$ cat src/rtl/div_sched.sv
// div_sched -- operand scheduler placed directly in front of a sequential
// fixed-point divider that has a synchronous active-high rst and a
// complete output.
//
// Operand pairs (a, b) are buffered in a DEPTH-entry FIFO. Pairs are issued
// to the divider one at a time. The divider operands are held in registers
// for the whole operation, and the divider rst is sequenced to start and
// clear each division. Quotients return in push order through a
// valid/ready result slot. Pairs with b == 0 never reach the divider: they
// produce out_q = 0 with out_dz = 1.
//
// Ports
//   clk           clock, rising edge
//   rst           asynchronous reset, active low
//   in_valid/in_ready/in_a/in_b       operand push port
//   out_valid/out_ready/out_q/out_dz  result port
//   div_rst       divider reset, active high (1 whenever not in RUN)
//   div_a/div_b   divider operands, registered
//   div_complete  divider done strobe/level
//   div_out       divider quotient
//   div_timeout   sticky watchdog flag
//
// Optional feature: define DIV_SCHED_TIMEOUT_EN to add a RUN-state watchdog.
// When the watchdog reaches TIMEOUT cycles without div_complete, it raises
// div_timeout (sticky), returns a zero result and moves on to the next pair.
// Without the macro, div_timeout is tied low and RUN waits indefinitely.
module div_sched #(
  parameter int DATA_WIDTH = 16,
  parameter int DEPTH      = 4,
  parameter int TIMEOUT    = 40
) (
  input  logic                  clk,
  input  logic                  rst,
  input  logic                  in_valid,
  output logic                  in_ready,
  input  logic [DATA_WIDTH-1:0] in_a,
  input  logic [DATA_WIDTH-1:0] in_b,
  output logic                  out_valid,
  input  logic                  out_ready,
  output logic [DATA_WIDTH-1:0] out_q,
  output logic                  out_dz,
  output logic                  div_rst,
  output logic [DATA_WIDTH-1:0] div_a,
  output logic [DATA_WIDTH-1:0] div_b,
  input  logic                  div_complete,
  input  logic [DATA_WIDTH-1:0] div_out,
  output logic                  div_timeout
);

  localparam int AW = (DEPTH > 1) ? $clog2(DEPTH) : 1;
  localparam int CW = AW + 1;

  if (DEPTH < 2 || (DEPTH & (DEPTH - 1)) != 0 || TIMEOUT <= 2 * DATA_WIDTH) begin : g_param_check
    $error("div_sched: DEPTH must be a power of two >= 2 and TIMEOUT > 2*DATA_WIDTH");
  end

  typedef enum logic [1:0] {
    S_IDLE,
    S_LOAD,
    S_RUN,
    S_CLEAR
  } state_t;

  // ---------------------------------------------------------------------
  // Operand FIFO
  // ---------------------------------------------------------------------
  logic [DATA_WIDTH-1:0] r_mem_a [DEPTH];
  logic [DATA_WIDTH-1:0] r_mem_b [DEPTH];
  logic [AW-1:0]         r_wr_ptr;
  logic [AW-1:0]         r_rd_ptr;
  logic [CW-1:0]         r_count;

  logic                  w_full;
  logic                  w_empty;
  logic                  w_push;
  logic                  w_pop;
  logic [DATA_WIDTH-1:0] w_head_a;
  logic [DATA_WIDTH-1:0] w_head_b;

  assign w_full   = (r_count == CW'(DEPTH));
  assign w_empty  = (r_count == '0);
  assign w_push   = in_valid && !w_full;
  assign in_ready = !w_full;
  assign w_head_a = r_mem_a[r_rd_ptr];
  assign w_head_b = r_mem_b[r_rd_ptr];

  // Storage carries no reset; occupancy is tracked by the control registers.
  always_ff @(posedge clk) begin
    if (w_push) begin
      r_mem_a[r_wr_ptr] <= in_a;
      r_mem_b[r_wr_ptr] <= in_b;
    end
  end

  // Pointers wrap naturally because DEPTH is a power of two.
  always_ff @(posedge clk or negedge rst) begin
    if (!rst) begin
      r_wr_ptr <= '0;
      r_rd_ptr <= '0;
      r_count  <= '0;
    end else begin
      if (w_push) r_wr_ptr <= r_wr_ptr + AW'(1);
      if (w_pop)  r_rd_ptr <= r_rd_ptr + AW'(1);
      case ({w_push, w_pop})
        2'b10:   r_count <= r_count + CW'(1);
        2'b01:   r_count <= r_count - CW'(1);
        default: r_count <= r_count;
      endcase
    end
  end

  // ---------------------------------------------------------------------
  // Issue state machine
  // ---------------------------------------------------------------------
  state_t r_state;
  state_t w_state_nxt;

  logic                  r_byp_pend;
  logic                  r_out_valid;
  logic [DATA_WIDTH-1:0] r_out_q;
  logic                  r_out_dz;
  logic [DATA_WIDTH-1:0] r_div_a;
  logic [DATA_WIDTH-1:0] r_div_b;

  logic w_slot_free;
  logic w_issue;
  logic w_byp;
  logic w_capture;
  logic w_tmo;
  logic w_div_rst;

  // The slot counts as free when it is empty or is being emptied this cycle.
  assign w_slot_free = !r_out_valid || out_ready;

  always_comb begin
    w_state_nxt = r_state;
    w_pop       = 1'b0;
    w_issue     = 1'b0;
    w_byp       = 1'b0;
    w_capture   = 1'b0;
    w_div_rst   = 1'b1;
    case (r_state)
      S_IDLE: begin
        // A pending bypass result still owns the slot for one more cycle.
        if (!w_empty && !r_byp_pend && w_slot_free) begin
          w_pop = 1'b1;
          if (w_head_b == '0) begin
            w_byp = 1'b1;
          end else begin
            w_issue     = 1'b1;
            w_state_nxt = S_LOAD;
          end
        end
      end
      S_LOAD: begin
        w_state_nxt = S_RUN;
      end
      S_RUN: begin
        w_div_rst = 1'b0;
        if (div_complete) begin
          w_capture   = 1'b1;
          w_state_nxt = S_CLEAR;
        end else if (w_tmo) begin
          w_state_nxt = S_CLEAR;
        end
      end
      S_CLEAR: begin
        w_state_nxt = S_IDLE;
      end
      default: begin
        w_state_nxt = S_IDLE;
      end
    endcase
  end

  // div_rst is decoded from the state register, so an asynchronous reset
  // forces it high immediately through the return to IDLE.
  assign div_rst = w_div_rst;

  always_ff @(posedge clk or negedge rst) begin
    if (!rst) begin
      r_state    <= S_IDLE;
      r_byp_pend <= 1'b0;
    end else begin
      r_state    <= w_state_nxt;
      r_byp_pend <= w_byp;
    end
  end

  // Operands are captured only on issue and stay put through LOAD/RUN/CLEAR.
  always_ff @(posedge clk or negedge rst) begin
    if (!rst) begin
      r_div_a <= '0;
      r_div_b <= '0;
    end else if (w_issue) begin
      r_div_a <= w_head_a;
      r_div_b <= w_head_b;
    end
  end

  assign div_a = r_div_a;
  assign div_b = r_div_b;

  // ---------------------------------------------------------------------
  // Result slot
  // ---------------------------------------------------------------------
  // A result is loaded only after a pop that found the slot free, so a load
  // never overwrites a result that is still waiting for out_ready.
  always_ff @(posedge clk or negedge rst) begin
    if (!rst) begin
      r_out_valid <= 1'b0;
      r_out_q     <= '0;
      r_out_dz    <= 1'b0;
    end else if (r_byp_pend) begin
      r_out_valid <= 1'b1;
      r_out_q     <= '0;
      r_out_dz    <= 1'b1;
    end else if (w_capture) begin
      r_out_valid <= 1'b1;
      r_out_q     <= div_out;
      r_out_dz    <= 1'b0;
    end else if (w_tmo) begin
      r_out_valid <= 1'b1;
      r_out_q     <= '0;
      r_out_dz    <= 1'b0;
    end else if (r_out_valid && out_ready) begin
      r_out_valid <= 1'b0;
    end
  end

  assign out_valid = r_out_valid;
  assign out_q     = r_out_q;
  assign out_dz    = r_out_dz;

  // ---------------------------------------------------------------------
  // Optional RUN watchdog
  // ---------------------------------------------------------------------
`ifdef DIV_SCHED_TIMEOUT_EN
  localparam int TW = $clog2(TIMEOUT);

  logic [TW-1:0] r_tcnt;
  logic          r_timeout;

  // The counter holds the number of completed RUN cycles. It fires on the
  // TIMEOUT-th RUN cycle and restarts from zero outside RUN.
  assign w_tmo = (r_state == S_RUN) && !div_complete && (r_tcnt == TW'(TIMEOUT - 1));

  always_ff @(posedge clk or negedge rst) begin
    if (!rst) begin
      r_tcnt    <= '0;
      r_timeout <= 1'b0;
    end else begin
      r_tcnt <= (r_state == S_RUN && !w_tmo) ? r_tcnt + TW'(1) : '0;
      if (w_tmo) r_timeout <= 1'b1;
    end
  end

  assign div_timeout = r_timeout;
`else
  assign w_tmo       = 1'b0;
  assign div_timeout = 1'b0;
`endif

endmodule
$ cat config.mk
export PLATFORM = asap7
export DESIGN_NAME = div_sched
export DESIGN_NICKNAME = d
export VERILOG_FILES = /design/src/rtl/div_sched.sv
export SDC_FILE = /design/constraint.sdc
export NUM_CORES = 1
export LEC_CHECK = 0
export BUFFER_PORTS_ARGS = -buffer_cell BUFx2_ASAP7_75t_R
export CAP_MARGIN = 10
export CELL_PAD_IN_SITES_DETAIL_PLACEMENT = 0
export CELL_PAD_IN_SITES_GLOBAL_PLACEMENT = 1
export CORE_MARGIN = 1
export CORE_UTILIZATION = 48
export CORNER = TC
export CTS_BUF_LIST = BUFx8_ASAP7_75t_R
export CTS_CLUSTER_DIAMETER = 10
export DETAILED_ROUTE_END_ITERATION = 7
export PLACE_DENSITY_LB_ADDON = 0.1
export SLEW_MARGIN = 20
export SYNTH_ARGS = -nofsm -noshare
export SYNTH_HDL_FRONTEND = slang
export SYNTH_SLANG_ARGS = --single-unit
export TNS_END_PERCENT = 100
$ cat constraint.sdc
# times in ps, capacitances in fF
create_clock -name clk -period 460 [get_ports clk]
set_input_delay 138 -clock clk [delete_from_list [all_inputs] [get_ports clk]]
set_output_delay 138 -clock clk [all_outputs]
set_load 1 [all_outputs]
$ cat asap7_excerpts/config.mk
# Excerpt of asap7/config.mk
# A value set with ?= is a default, which the design's own settings replace.
export DONT_USE_CELLS          = *x1p*_ASAP7* *xp*_ASAP7*
export DONT_USE_CELLS          += SDF* ICG*
export IO_PLACER_H             ?= M4
export IO_PLACER_V             ?= M5
export PLACE_DENSITY ?= 0.60
export MIN_ROUTING_LAYER       ?= M2
export MIN_CLK_ROUTING_LAYER   ?= M4
export MAX_ROUTING_LAYER       ?= M7
$ cat asap7_excerpts/tech.lef
# Excerpt of asap7/lef/asap7_tech_1x_201209.lef
LAYER M1
  TYPE ROUTING ;
  DIRECTION VERTICAL ;
  PITCH 0.036 ;
  WIDTH 0.018 ;
END M1
LAYER M2
  TYPE ROUTING ;
  DIRECTION HORIZONTAL ;
  WIDTH 0.018 ;
  PITCH 0.045 0.036 ;
END M2
LAYER M3
  TYPE ROUTING ;
  DIRECTION VERTICAL ;
  PITCH 0.036 ;
  WIDTH 0.018 ;
END M3
LAYER M4
  TYPE ROUTING ;
  DIRECTION HORIZONTAL ;
  PITCH 0.048 ;
  WIDTH 0.024 ;
END M4
LAYER M5
  TYPE ROUTING ;
  DIRECTION VERTICAL ;
  PITCH 0.048 ;
  WIDTH 0.024 ;
END M5
LAYER M6
  TYPE ROUTING ;
  DIRECTION HORIZONTAL ;
  PITCH 0.064 ;
  WIDTH 0.032 ;
END M6
LAYER M7
  TYPE ROUTING ;
  DIRECTION VERTICAL ;
  PITCH 0.064 ;
  WIDTH 0.032 ;
  TYPE ROUTING ;
  DIRECTION VERTICAL ;
END M7
# Excerpt of asap7/lef/asap7sc7p5t_28_R_1x_220121a.lef
SITE asap7sc7p5t
  CLASS CORE ;
  SIZE 0.054 BY 0.270 ;
END asap7sc7p5t
$ cat asap7_excerpts/setRC.tcl
# Excerpt of asap7/setRC.tcl
# Resistance in kohm and capacitance in fF, per um of wire. Final timing uses extracted values instead.
set_layer_rc -layer M2 -resistance 4.62311E-02 -capacitance 1.84542E-01
set_layer_rc -layer M3 -resistance 3.63251E-02 -capacitance 1.53955E-01
set_layer_rc -layer M4 -resistance 2.03083E-02 -capacitance 1.89434E-01
set_layer_rc -layer M5 -resistance 1.93005E-02 -capacitance 1.71593E-01
set_layer_rc -layer M6 -resistance 1.18619E-02 -capacitance 1.76146E-01
set_layer_rc -layer M7 -resistance 1.25311E-02 -capacitance 1.47030E-01
set_wire_rc -signal -resistance 3.23151E-02 -capacitance 1.73323E-01
set_wire_rc -clock -resistance 5.13971E-02 -capacitance 1.44549E-01
$ cat asap7_excerpts/cells.lib
/* Parts of the Liberty data used for synthesis and timing (excerpt, values as in the source). It
   holds, for a selection of cell families, the type with the most instances after synthesis (run
   1). It also covers part of the worst setup path after synthesis (run 1). Some of that path's arcs
   have their delay table, with only the index points near the path's slews and loads. Of an arc's
   conditions, only those that set its delay on the path are kept. All files have the units and
   conditions of the first. Everything else is left out. */
/* asap7/lib/NLDM/asap7sc7p5t_AO_RVT_TT_nldm_211120.lib.gz */
library (asap7sc7p5t_AO_RVT_TT_nldm_211120) {
  delay_model : table_lookup;
  capacitive_load_unit (1,ff);
  leakage_power_unit : "1pW";
  time_unit : "1ps";
  voltage_unit : "1V";
  nom_temperature : 25;
  nom_voltage : 0.7;
  operating_conditions (PVT_0P7V_25C) {
    process : 1;
    temperature : 25;
    voltage : 0.7;
  }
  lu_table_template (delay_template_7x7_x1) {
    variable_1 : input_net_transition;
    variable_2 : total_output_net_capacitance;
  }
  cell (AO21x1_ASAP7_75t_R) {
    area : 0.08748;
    leakage_power () {
      value : 121.333;
    }
    pin (Y) {
      direction : output;
      function : "(A1 * A2) + (B)";
    }
    pin (A1) {
      direction : input;
      capacitance : 0.556025;
      rise_capacitance : 0.556025;
      fall_capacitance : 0.547479;
    }
    pin (A2) {
      direction : input;
      capacitance : 0.57002;
      rise_capacitance : 0.57002;
      fall_capacitance : 0.56961;
    }
    pin (B) {
      direction : input;
      capacitance : 0.570737;
      rise_capacitance : 0.56451;
      fall_capacitance : 0.570737;
    }
  }
  cell (AOI21x1_ASAP7_75t_R) {
    area : 0.11664;
    pin (Y) {
      direction : output;
      function : "(!A1 * !B) + (!A2 * !B)";
      timing () {
        related_pin : "B";
        timing_sense : negative_unate;
        timing_type : combinational;
        when : "(A1 * !A2)";
        cell_rise (delay_template_7x7_x1) {
          index_1 ("5, 10, 20");
          index_2 ("0.36, 0.72, 1.44");
          values ( \
            "8.80199, 10.2761, 13.1697", \
            "10.3047, 11.7541, 14.7002", \
            "13.0771, 14.8806, 17.9231" \
          );
        }
      }
    }
    pin (A1) {
      direction : input;
      capacitance : 1.11252;
      rise_capacitance : 1.09883;
      fall_capacitance : 1.11252;
    }
    pin (A2) {
      direction : input;
      capacitance : 0.963289;
      rise_capacitance : 0.963289;
      fall_capacitance : 0.962465;
    }
    pin (B) {
      direction : input;
      capacitance : 1.13437;
      rise_capacitance : 1.13437;
      fall_capacitance : 1.1324;
    }
  }
}
/* asap7/lib/NLDM/asap7sc7p5t_INVBUF_RVT_TT_nldm_220122.lib.gz */
library (asap7sc7p5t_INVBUF_RVT_TT_nldm_211120) {
  lu_table_template (delay_template_7x7_x1) {
    variable_1 : input_net_transition;
    variable_2 : total_output_net_capacitance;
  }
  cell (BUFx2_ASAP7_75t_R) {
    area : 0.0729;
    pin (Y) {
      direction : output;
      function : "A";
      timing () {
        related_pin : "A";
        timing_sense : positive_unate;
        timing_type : combinational;
        cell_fall (delay_template_7x7_x1) {
          index_1 ("10, 20");
          index_2 ("2.88, 5.76");
          values ( \
            "23.2247, 28.4881", \
            "26.8191, 32.0155" \
          );
        }
      }
    }
    pin (A) {
      direction : input;
      capacitance : 0.534279;
      rise_capacitance : 0.534279;
      fall_capacitance : 0.53423;
    }
  }
  cell (INVx1_ASAP7_75t_R) {
    area : 0.04374;
    leakage_power () {
      value : 51.1588;
    }
    pin (Y) {
      direction : output;
      function : "!A";
    }
    pin (A) {
      direction : input;
      capacitance : 0.619928;
      rise_capacitance : 0.619928;
      fall_capacitance : 0.619647;
    }
  }
  cell (INVx2_ASAP7_75t_R) {
    area : 0.05832;
    pin (Y) {
      direction : output;
      function : "!A";
      timing () {
        related_pin : "A";
        timing_sense : negative_unate;
        timing_type : combinational;
        cell_fall (delay_template_7x7_x1) {
          index_1 ("40, 80");
          index_2 ("1.44, 2.88, 5.76");
          values ( \
            "12.5998, 17.2747, 24.2315", \
            "16.4394, 22.9061, 32.6405" \
          );
        }
      }
    }
    pin (A) {
      direction : input;
      capacitance : 1.19281;
      rise_capacitance : 1.19281;
      fall_capacitance : 1.19161;
    }
  }
}
/* asap7/lib/NLDM/asap7sc7p5t_OA_RVT_TT_nldm_211120.lib.gz */
library (asap7sc7p5t_OA_RVT_TT_nldm_211120) {
  lu_table_template (delay_template_7x7_x1) {
    variable_1 : input_net_transition;
    variable_2 : total_output_net_capacitance;
  }
  cell (OA211x2_ASAP7_75t_R) {
    area : 0.11664;
    pin (Y) {
      direction : output;
      function : "(A1 * B * C) + (A2 * B * C)";
      timing () {
        related_pin : "C";
        timing_sense : positive_unate;
        timing_type : combinational;
        when : "(A1 * A2 * B)";
        cell_fall (delay_template_7x7_x1) {
          index_1 ("5, 10, 20, 40");
          index_2 ("1.44, 2.88");
          values ( \
            "37.0058, 41.0607", \
            "38.6479, 42.7264", \
            "42.104, 46.1781", \
            "49.774, 53.8421" \
          );
        }
      }
    }
    pin (A1) {
      direction : input;
      capacitance : 0.488092;
      rise_capacitance : 0.483123;
      fall_capacitance : 0.488092;
    }
    pin (A2) {
      direction : input;
      capacitance : 0.516908;
      rise_capacitance : 0.516651;
      fall_capacitance : 0.516908;
    }
    pin (B) {
      direction : input;
      capacitance : 0.393812;
      rise_capacitance : 0.393812;
      fall_capacitance : 0.387549;
    }
    pin (C) {
      direction : input;
      capacitance : 0.404454;
      rise_capacitance : 0.404454;
      fall_capacitance : 0.395856;
    }
  }
  cell (OA21x2_ASAP7_75t_R) {
    area : 0.10206;
    pin (Y) {
      direction : output;
      function : "(A1 * B) + (A2 * B)";
      timing () {
        related_pin : "A1";
        timing_sense : positive_unate;
        timing_type : combinational;
        cell_fall (delay_template_7x7_x1) {
          index_1 ("10, 20");
          index_2 ("2.88, 5.76");
          values ( \
            "28.5936, 34.3381", \
            "31.1131, 36.8611" \
          );
        }
      }
    }
    pin (A1) {
      direction : input;
      capacitance : 0.554684;
      rise_capacitance : 0.547145;
      fall_capacitance : 0.554684;
    }
    pin (A2) {
      direction : input;
      capacitance : 0.584891;
      rise_capacitance : 0.583924;
      fall_capacitance : 0.584891;
    }
    pin (B) {
      direction : input;
      capacitance : 0.572654;
      rise_capacitance : 0.572654;
      fall_capacitance : 0.565111;
    }
  }
}
/* asap7/lib/NLDM/asap7sc7p5t_SEQ_RVT_TT_nldm_220123.lib */
library (asap7sc7p5t_SEQ_RVT_TT_nldm_220123) {
  lu_table_template (delay_template_7x7) {
    variable_1 : input_net_transition;
    variable_2 : total_output_net_capacitance;
  }
  cell (DFFASRHQNx1_ASAP7_75t_R) {
    area : 0.37908;
    pin (QN) {
      direction : output;
      function : "IQN";
      timing () {
        related_pin : "CLK";
        timing_sense : non_unate;
        timing_type : rising_edge;
        cell_rise (delay_template_7x7) {
          index_1 ("5, 10");
          index_2 ("2.88, 5.76");
          values ( \
            "65.0016, 79.1087", \
            "66.7304, 80.8384" \
          );
        }
      }
    }
    pin (CLK) {
      direction : input;
      capacitance : 0.462899;
      rise_capacitance : 0.462899;
      fall_capacitance : 0.461096;
    }
    pin (D) {
      direction : input;
      capacitance : 0.561679;
      rise_capacitance : 0.561679;
      fall_capacitance : 0.558755;
    }
    pin (RESETN) {
      direction : input;
      capacitance : 0.73979;
      rise_capacitance : 0.73979;
      fall_capacitance : 0.737324;
    }
    pin (SETN) {
      direction : input;
      capacitance : 1.07945;
      rise_capacitance : 1.07724;
      fall_capacitance : 1.07945;
    }
    ff (IQN,IQNN) {
      clear : "!SETN";
      clocked_on : "CLK";
      next_state : "!D";
      preset : "!RESETN";
    }
  }
  cell (DFFHQNx1_ASAP7_75t_R) {
    area : 0.2916;
    leakage_power () {
      value : 229.737;
    }
    pin (QN) {
      direction : output;
      function : "IQN";
    }
    pin (CLK) {
      direction : input;
      capacitance : 0.474736;
      rise_capacitance : 0.474467;
      fall_capacitance : 0.474736;
    }
    pin (D) {
      direction : input;
      capacitance : 0.558822;
      rise_capacitance : 0.558822;
      fall_capacitance : 0.555706;
    }
    ff (IQN,IQNN) {
      clocked_on : "CLK";
      next_state : "!D";
    }
  }
}
/* asap7/lib/NLDM/asap7sc7p5t_SIMPLE_RVT_TT_nldm_211120.lib.gz */
library (asap7sc7p5t_SIMPLE_RVT_TT_nldm_211120) {
  lu_table_template (delay_template_7x7_x1) {
    variable_1 : input_net_transition;
    variable_2 : total_output_net_capacitance;
  }
  cell (NOR2x1_ASAP7_75t_R) {
    area : 0.08748;
    leakage_power () {
      value : 82.0628;
    }
    pin (Y) {
      direction : output;
      function : "(!A * !B)";
    }
    pin (A) {
      direction : input;
      capacitance : 1.00136;
      rise_capacitance : 0.963743;
      fall_capacitance : 1.00136;
    }
    pin (B) {
      direction : input;
      capacitance : 1.01718;
      rise_capacitance : 1.01718;
      fall_capacitance : 1.01471;
    }
  }
  cell (OR4x1_ASAP7_75t_R) {
    area : 0.10206;
    pin (Y) {
      direction : output;
      function : "(A) + (B) + (C) + (D)";
      timing () {
        related_pin : "C";
        timing_sense : positive_unate;
        timing_type : combinational;
        cell_fall (delay_template_7x7_x1) {
          index_1 ("5, 10, 20");
          index_2 ("0.72, 1.44, 2.88");
          values ( \
            "35.9731, 40.037, 46.6531", \
            "37.0221, 41.0928, 47.6996", \
            "39.0437, 43.1296, 49.7185" \
          );
        }
      }
    }
    pin (A) {
      direction : input;
      capacitance : 0.596175;
      rise_capacitance : 0.596175;
      fall_capacitance : 0.592498;
    }
    pin (B) {
      direction : input;
      capacitance : 0.551855;
      rise_capacitance : 0.541074;
      fall_capacitance : 0.551855;
    }
    pin (C) {
      direction : input;
      capacitance : 0.547777;
      rise_capacitance : 0.537029;
      fall_capacitance : 0.547777;
    }
    pin (D) {
      direction : input;
      capacitance : 0.567232;
      rise_capacitance : 0.554792;
      fall_capacitance : 0.567232;
    }
  }
}
* Yosys cells after proc, flatten, opt, wreduce, memory -nomap -nowiden *
Memories as Yosys holds them, arrays and structs flattened. A register that Yosys moved wholly into a read port is not among the register bits.
Cells that the tools add are included.

operators by class
  add/sub/neg operators = 4
  eq/ne operators = 9
  muxes and demuxes = 25
  reduce and logical (&&, ||, !) cells = 17

operators by type and width
  kind                                              number
  two-way mux 16 bit                                2
  two-way mux 1 bit                                 18
  zero test 16 bit                                  1
  case mux 2 bit (4 select lines)                   1
  == test 2 bit, second input constant              3
  two-way mux 2 bit                                 3
  inequality test 2 bit, second input constant      3
  case mux 3 bit (2 select lines)                   1
  zero test 1 bit                                   5
  adder 2 x 1 -> 2 bit, second input constant       2
  == test 2 x 1 -> 1 bit, second input constant     2
  logical AND 1 bit                                 4
  nonzero test 2 bit                                2
  adder 3 x 1 -> 3 bit, second input constant       1
  == test 3 bit, second input constant              1
  zero test 3 bit                                   1
  AND reduction 3 bit                               1
  nonzero test 3 bit                                1
  subtractor 3 x 1 -> 3 bit, second input constant  1
  zero test 2 bit                                   1
  logical OR 1 bit                                  1

word-level totals
  register bits after elaboration = 44
  memory bits (writable) = 128
  input bits = 53
  output and inout bits = 53
  word-level logic and storage cells = 66
  memories = 2

memory list
  name     depth  width  rd ports  clocked after memory_dff  wr ports  line  RTL
  r_mem_a  4      16     1         1                         1         67    logic [DATA_WIDTH-1:0] r_mem_a [DEPTH];
  r_mem_b  4      16     1         0                         1         68    logic [DATA_WIDTH-1:0] r_mem_b [DEPTH];

* Logic depth before layout (Yosys ltp) *
Gate-level depths: netlist (run 1).

  word-level depth = 8
  gate-level depth with buffers = 10
  gate-level depth less buffers = 7

* Worst setup path after synthesis (run 1) *
Ideal clock, no wire load.

  kind = flip-flop to flip-flop
  start point = register r_rd_ptr[0]
  end point = register r_div_a[0] (netlist: div_a[0]) (read register of r_mem_a)
  setup time = 24.1 ps
  data arrival time = 343.1 ps
  slack = 92.9 ps
  stages on the path, launching flop included = 10
  buffers on the path = 2
  period minus slack after synthesis = 367.1 ps
  cells stage by stage = DFFASRHQNx1 INVx2 BUFx2 OA211x2 OR4x1 OR4x1 OA21x2 BUFx4f OA211x2 AOI21x1

on the way
  cells in the longest elaborated chain, start to end = 5

RTL lines
  element                 line  RTL
  start, declared         70    logic [AW-1:0] r_rd_ptr;
  start signal, assigned  103   if (w_pop) r_rd_ptr <= r_rd_ptr + AW'(1);
  memory (4 x 16 bit)     --
  zero test 16 bit        147   if (w_head_b == '0) begin
  two-way mux 1 bit       147
  two-way mux 1 bit       145   if (!w_empty && !r_byp_pend && w_slot_free) begin
  two-way mux 1 bit       142   case (r_state)
  end, declared           122   logic [DATA_WIDTH-1:0] r_div_a;

Several ways; a longest one is shown, not always the timed one.
A chain may end at the register's enable or synchronous reset.

* Worst setup path in the final report (run 1) *
  start point = register r_rd_ptr[1]
  end point = register r_div_b[15] (netlist: div_b[15])

on the way
  cells in the longest elaborated chain, start to end = 5

RTL lines
  element                line  RTL
  memory (4 x 16 bit) *  --
  zero test 16 bit       147
  two-way mux 1 bit      147
  two-way mux 1 bit      145
  two-way mux 1 bit      142
  end signal, assigned   197   r_div_b <= w_head_b;
  end, declared          123   logic [DATA_WIDTH-1:0] r_div_b;

Mark *: on every way between the ends. The rest lies on a longest branch, timed or not.

* Use of the excerpt's cells after synthesis (run 1) *
cells by type
  library cell                   number  area of all instances (µm²)
  AO21x1                         160     13.997
  NOR2x1                         145     12.685
  DFFHQNx1                       128     37.325
  INVx1                          96      4.199
  OA211x2                        65      7.582
  DFFASRHQNx1                    60      22.745
  BUFx2                          51      3.718
  OA21x2                         20      2.041
  AOI21x1                        17      1.983
  OR4x1                          10      1.021
  INVx2                          2       0.117
  types not in the excerpt (14)  151     14.070
  total                          905     121.481

* Worst setup path after synthesis (run 1), arc by arc *
Ideal clock, no wire load.

launch
  kind = flip-flop to flip-flop
  clock arrival at the launching flip-flop = 0.0 ps

arc by arc
  library cell  timing arc  edges         input slew (ps)  fanout  load capacitance (fF)  cell delay (ps)
  DFFASRHQNx1   CLK to QN   rise to rise  0.0              8       4.28                   70.1
  INVx2         A to Y      rise to fall  51.0             5       2.26                   16.6
  BUFx2         A to Y      fall to fall  18.5             10      3.96                   28.2
  OA211x2       C to Y      fall to fall  17.9             2       1.55                   41.7
  OR4x1         C to Y      fall to fall  16.0             1       0.55                   37.3
  OR4x1         C to Y      fall to fall  12.8             2       1.11                   39.8
  OA21x2        A1 to Y     fall to fall  16.8             5       4.56                   33.7
  BUFx4f        A to Y      fall to fall  21.6             10      4.19                   24.8
  OA211x2       C to Y      fall to fall  11.9             1       1.13                   38.4
  AOI21x1       B to Y      fall to rise  14.5             1       0.56                   12.5

at the end point
  data arrival time = 343.1 ps
  data required time = 435.9 ps
  slack = 92.9 ps

==> flow_summary.toml, run 1 <==
[detailed_routing]
drt_iter0_drc = 126
viasPerCell = 6.496
routedWlPerCell_um = 1.814
wl_m4_um = 135
drt_pass1_iterations = 4
wl_m2_um = 938
wirelength_um = 2124
final_antenna_net_count = 0
drc = 0
m3_length_um = 980
num_vias = 7607

[finish]
n_antenna_cell = 0
final_area_um2 = 136.7
final_nets = 1095
area_delta_synth_final_pct = 12.51
finish.utilization = 0.5497
drive_gt1_frac = 0.2787

[synth]
ys.flop_type = "DFFHQNx1"
synthTopCellsByCount = "AO21x1 (160), NOR2x1 (145), DFFHQNx1 (128)"
synth_simple_gate_area_share = 0.2060
synth_compound_area_frac = 0.2136
synth-xor-area-share = 0.009241
synth_cells = 905
synthDistinctLibCells = 25
synth-adder-area-share = 0
ys_seq_area_frac = 0.4945
synth_area_leader_cell = "DFFHQNx1"
yosysMostFrequentCell = "AO21x1"
syn_area_um2 = 121.5
synth_top_area_share = 0.3072
async_flop_share = 0.3191
yosys_warnings = 1
avgSynthCellArea_um2 = 0.1342
ys_seq_elements = 188
synth_comb_area_leader = "compound AO/OA/AOI/OAI gates"
synthTopCellsByArea = "DFFHQNx1 (31%), DFFASRHQNx1 (19%), AO21x1 (12%)"

[sta]
finalHoldViolCount = 0
fin_crit_ps = 419.0
skew_ps = 5.457
max_freq_ghz = 2.386
rsz0062_at_grt = "no"
slew_headroom = 0.3436
setup-violations-final = 0
drv_slew = 0
fin_setup_tns_ps = 0
fin_crit_sh = 0.9110
worstMarginPinSlew_ps = 210.0
setup_ws_ps = 40.96

[global_routing]
grt_pass1_vias = 7098
grt-ovfl-total = 0
grt_pass1_wl_um = 3451
grt_max_degree = 65
grt.total_usage = 0.08199

[critical_path]
critPathLaunch = "r_rd_ptr[1]"
worst-path-max-fanout = 53
path_cells = "BUFx6f -> NAND2x1 -> OA211x2 -> OR4x1 -> OR4x1 -> OA21x2 -> BUFx6f -> NAND2x1 -> OA21x2"
r2r_cells = 9
critPathLaunchType = "flop"
end_kind = "flop"
reg2reg_from = "r_rd_ptr[1]"
critPathSlowestCell = "DFFASRHQNx1"
cp_data_required_time_ps = 506
arrival_ps = 465
path_class = "reg2reg"
critPathMaxStageDelay_ps = 67

[place]
place_area_um2 = 132.0
hpwl_um = 1408
dpl_worst_slack_ps = 45.00
place.gp.congestion = 0.5284
port_buffers = 104

[clocking]
clk_pin_slew_ps = 20
cts_root_buffer = "BUFx8"
clockBufferDepth = 2
postCtsResizedCells = 0
cts_hold_buf = 0
cts_tree = "built"
ctsHtreeMaxLevel = 4
clk_latency_ps = 65
cts.sinks = 188
postCtsSetupRepairBufs = 0
numCtsBuffers = 17

[floorplanning]
num_rows = 58
core-area_um2 = 248.6
fp.dieH_um = 17.91
die-area_um2 = 320.7
io_pins = 106
die_w_um = 17.91
start_util = 0.4886

[min_path]
hold_path_class = "reg2reg"
min_path_cells = 1
hold_start = "out_dz"

[outcome]
status = "finished clean"

[pwr]
vdd_drop_max_v = 0.005517
power.density_nw_per_um2 = 19130
p_leak_nw = 99.51
p_total_w = 0.002615

[run]
drv_cap = 0
cell usage in the layout, fill, tap and decap left out, drive strengths merged:
master / count
XOR2: 1
OR2: 18
AO21: 160
CKINVDC: 2
DFFHQN: 128
NOR2: 145
NAND2: 69
OR4: 10
TIELO: 1
AND2: 32
INV: 111
TIEHI: 60
BUF: 137
XNOR2: 6
OA211: 65
OAI21: 3
AND3: 8
OR3: 1
OA21: 20
DFFASRHQN: 60
OR5: 1
AOI21: 17
final timing paths:
check / endpoint / slack (ps)
max: div_b[15] / 41
min: out_dz / 57
max reg2reg: div_b[15] / 41
min reg2reg: out_dz / 57
max in group asynchronous: div_b[8] / 289
min in group asynchronous: div_a[9] / 113
area by class of cell:
| class | count | area [um^2] |
|---|---|---|
| Timing Repair Buffer | 120 | 9.506 |
| Clock buffer | 17 | 2.974 |
| Clock inverter | 15 | 1.662 |
| Tap cell | 116 | 3.383 |
| Tie cell | 61 | 2.668 |
| Fill cell | 1416 | 111.9 |
| Multi-Input combinational cell | 556 | 52.09 |
| Sequential cell | 188 | 60.07 |
| Inverter | 98 | 4.316 |
worst max-delay path: cells and delay by family, from the launching register on:
kind            cells  cell delay [ps]
compound gates      3              110
flops               1               67
buf+inv             2               91
simple gates        4              119
metrics by stage:
| step | hold slack, ps | cells |
|---|---|---|
| after floorplan | 55.13 | 964 |
| after global placement | 56.91 | 1139 |
| after detailed placement | 57.87 | 1139 |
| after CTS | 57.26 | 1171 |
| after global routing | 58.84 | 1171 |
| final | 56.65 | 1171 |
flip-flops by register name, indices dropped and copies added, names as in the netlist:
name / cells
div_a: 16
r_state: 2
out_q: 16
r_byp_pend: 1
r_wr_ptr: 2
r_rd_ptr: 2
r_mem_a: 64
out_valid: 1
div_b: 16
r_count: 3
out_dz: 1
r_mem_b: 64
cell families after synthesis:
logic type             after synthesis
other                                2
XOR/XNOR                             7
AO/OA/AOI/OAI                      265
buffers and inverters              159
flip-flops                         188
AND/OR/NAND/NOR                    284
where the power goes:
group / total (W) / leakage [nW] / internal (W) / switching, W
clock network: 0.000321 / 5.47 / 0.000141 / 0.000180
logic: 0.00121 / 53.6 / 0.000646 / 0.000559
registers: 0.00109 / 40.5 / 0.000917 / 0.000172
metal layers:
metal / part of all wire / track usage
M4: 0.064 / 0.02350
M3: 0.46 / 0.1579
M6: 0 / 0
M7: 0 / 0
M5: 0.033 / 0.02504
M2: 0.44 / 0.1968
(Power assumes the default switching activity.)
==> run 2: changes to the inputs <==
- CORE_UTILIZATION: 48 -> 30
==> run 2 against run 1 <==
Net effect:
- register-to-register slack lost 10 ps
- combinational power about the same
- die area increased by 53%
- non-clock buffer count grew 1
- global-route usage shrank 1.5 points
- worst setup slack lost 10 ps
- clock-buffer cell count is the same
- worst hold slack improved by 0.28 ps
- first-iteration DRC count is 30% higher
- critical path type unchanged
- largest power group unchanged
- highest routed layer unchanged
==> flow_summary.toml, run 2 (synthesis gave the netlist of run 1 again) <==
[clocking]
cts_root_buffer = "BUFx8"
postCtsSetupRepairBufs = 0
clockBufferDepth = 2
clk_pin_slew_ps = 21
cts.sinks = 188
postCtsResizedCells = 0
numCtsBuffers = 17
ctsHtreeMaxLevel = 4
clk_latency_ps = 67
cts_hold_buf = 0
cts_tree = "built"

[floorplanning]
die-area_um2 = 489.4
start_util = 0.3027
core-area_um2 = 401.4
num_rows = 74
die_w_um = 22.12
io_pins = 106
fp.dieH_um = 22.12

[pwr]
p_leak_nw = 99.29
vdd_drop_max_v = 0.003975
seqPwrFrac = 0.410
p_total_w = 0.002644
p_sw_w = 0.0009412
combPwrFrac = 0.467
sw_frac_of_total = 0.3560
p_clk_frac = 0.122
power.density_nw_per_um2 = 19280
p_int_w = 0.001703

[detailed_routing]
drt_pass1_iterations = 4
viasPerCell = 6.434
wl_m2_um = 1313
drt_iter0_drc = 164
final_antenna_net_count = 0
wirelength_um = 2661
wl_m4_um = 140
top_layer = "M5"
num_vias = 7746
routedWlPerCell_um = 2.210
drc = 0
m3_length_um = 1151

[critical_path]
critPathMaxStageDelay_ps = 68
cp_data_required_time_ps = 508
end_kind = "flop"
path_class = "reg2reg"
path_cells = "BUFx6f -> NAND2x1 -> OA211x2 -> OR4x1 -> OR4x1 -> OA21x2 -> BUFx6f -> NAND2x1 -> OA21x2"
r2r_setup_slack_ps = 31
cpLargestDelayFamily = "simple AND/OR/NAND/NOR gates"
arrival_ps = 477
critPathSlowestCell = "DFFASRHQNx1"
path_buf_inv = 2
r2r_cells = 9
timing.rr.end = "div_b[4]"
worst-path-max-fanout = 49
critPathLaunchType = "flop"
reg2reg_from = "r_rd_ptr[1]"

[place]
place.gp.congestion = 0.5252
hpwl_um = 1749
port_buffers = 104
dp_cells = 1172

[sta]
finalHoldViolCount = 0
skew_ps = 5.433
timing.hold.ws_ps = 56.93
setup-violations-final = 0
drv_slew = 0
slew_headroom = 0.5300
rsz0062_at_grt = "no"
fin_crit_ps = 429.1
fin_crit_sh = 0.9329
max_freq_ghz = 2.330
fin_setup_tns_ps = 0
worstMarginPinSlew_ps = 150.4

[min_path]
hold_start = "div_a[14]"
min_path_cells = 1
hold_path_class = "reg2reg"
holdPathEnd = "div_a[14]"

[global_routing]
grt.total_usage = 0.06719
grt_pass1_wl_um = 4046
grt_pass1_vias = 7035
grt_max_degree = 65
grt-ovfl-total = 0

[finish]
layout_commonest_cell = "AO21x1"
fin_cells = 1204
finish.utilization = 0.3418
nFillCells = 2025
drive_gt1_frac = 0.2813
mostFrequentLayoutCells = "AO21x1 (160), NOR2x1 (145), DFFHQNx1 (128)"
final_nets = 1096
area_delta_synth_final_pct = 12.93
n_antenna_cell = 0
reg.largest.list = "r_mem_a x64, r_mem_b x64"

[outcome]
status = "finished clean"

[run]
drv_cap = 0
==> run 2: worst max-delay path by stage <==
stage           startpoint        end  cells after the start
2_1_floorplan  r_rd_ptr[0]   div_a[0]                      9
3_3_place_gp   r_rd_ptr[1]   div_b[7]                      9
3_5_place_dp   r_rd_ptr[0]  div_b[10]                      8
4_1_cts        r_rd_ptr[0]  div_b[14]                      8
5_1_grt        r_rd_ptr[1]  div_b[14]                      9
6_report       r_rd_ptr[1]   div_b[4]                      9
==> run 2: final cells by class <==
| cell class | count | area [um^2] | area share |
|---|---|---|---|
| flip-flops and latches | 188 | 60.07 | 0.4379 |
| multi-input cells | 556 | 52.09 | 0.3797 |
| repair buffers | 121 | 9.535 | 0.06951 |
| inverters | 98 | 4.316 | 0.03146 |
| well taps | 148 | 4.316 | 0.03146 |
| clock buffers | 17 | 2.974 | 0.02168 |
| tie cells | 61 | 2.668 | 0.01945 |
| clock inverters | 15 | 1.210 | 0.008821 |
==> run 2: metrics by stage <==
step / setup slack (ps) / cell area [um^2]
after global routing: 12.80 / 137.2
after CTS: 29.30 / 137.2
after global placement: 37.45 / 133.0
after detailed placement: 34.39 / 133.0
final: 30.86 / 137.2
after floorplan: 92.86 / 124.1
==> run 2: layer usage <==
metal / GRT usage / up-vias
M1: - / 3142
M7: 0 / -
M5: 0.01739 / 0
M4: 0.01890 / 65
M2: 0.1769 / 4304
M6: 0 / 0
M3: 0.1185 / 235
==> run 2: power by group through the flow <==
stage / logic, W / registers, W / clock network [W]
after detailed placement: 0.00125 / 0.00111 / 0
after floorplan: 0.00107 / 0.00109 / 0
after global routing: 0.00132 / 0.00110 / 0.000346
after global placement: 0.00125 / 0.00111 / 0
after CTS: 0.00125 / 0.00109 / 0.000332
final: 0.00124 / 0.00109 / 0.000323
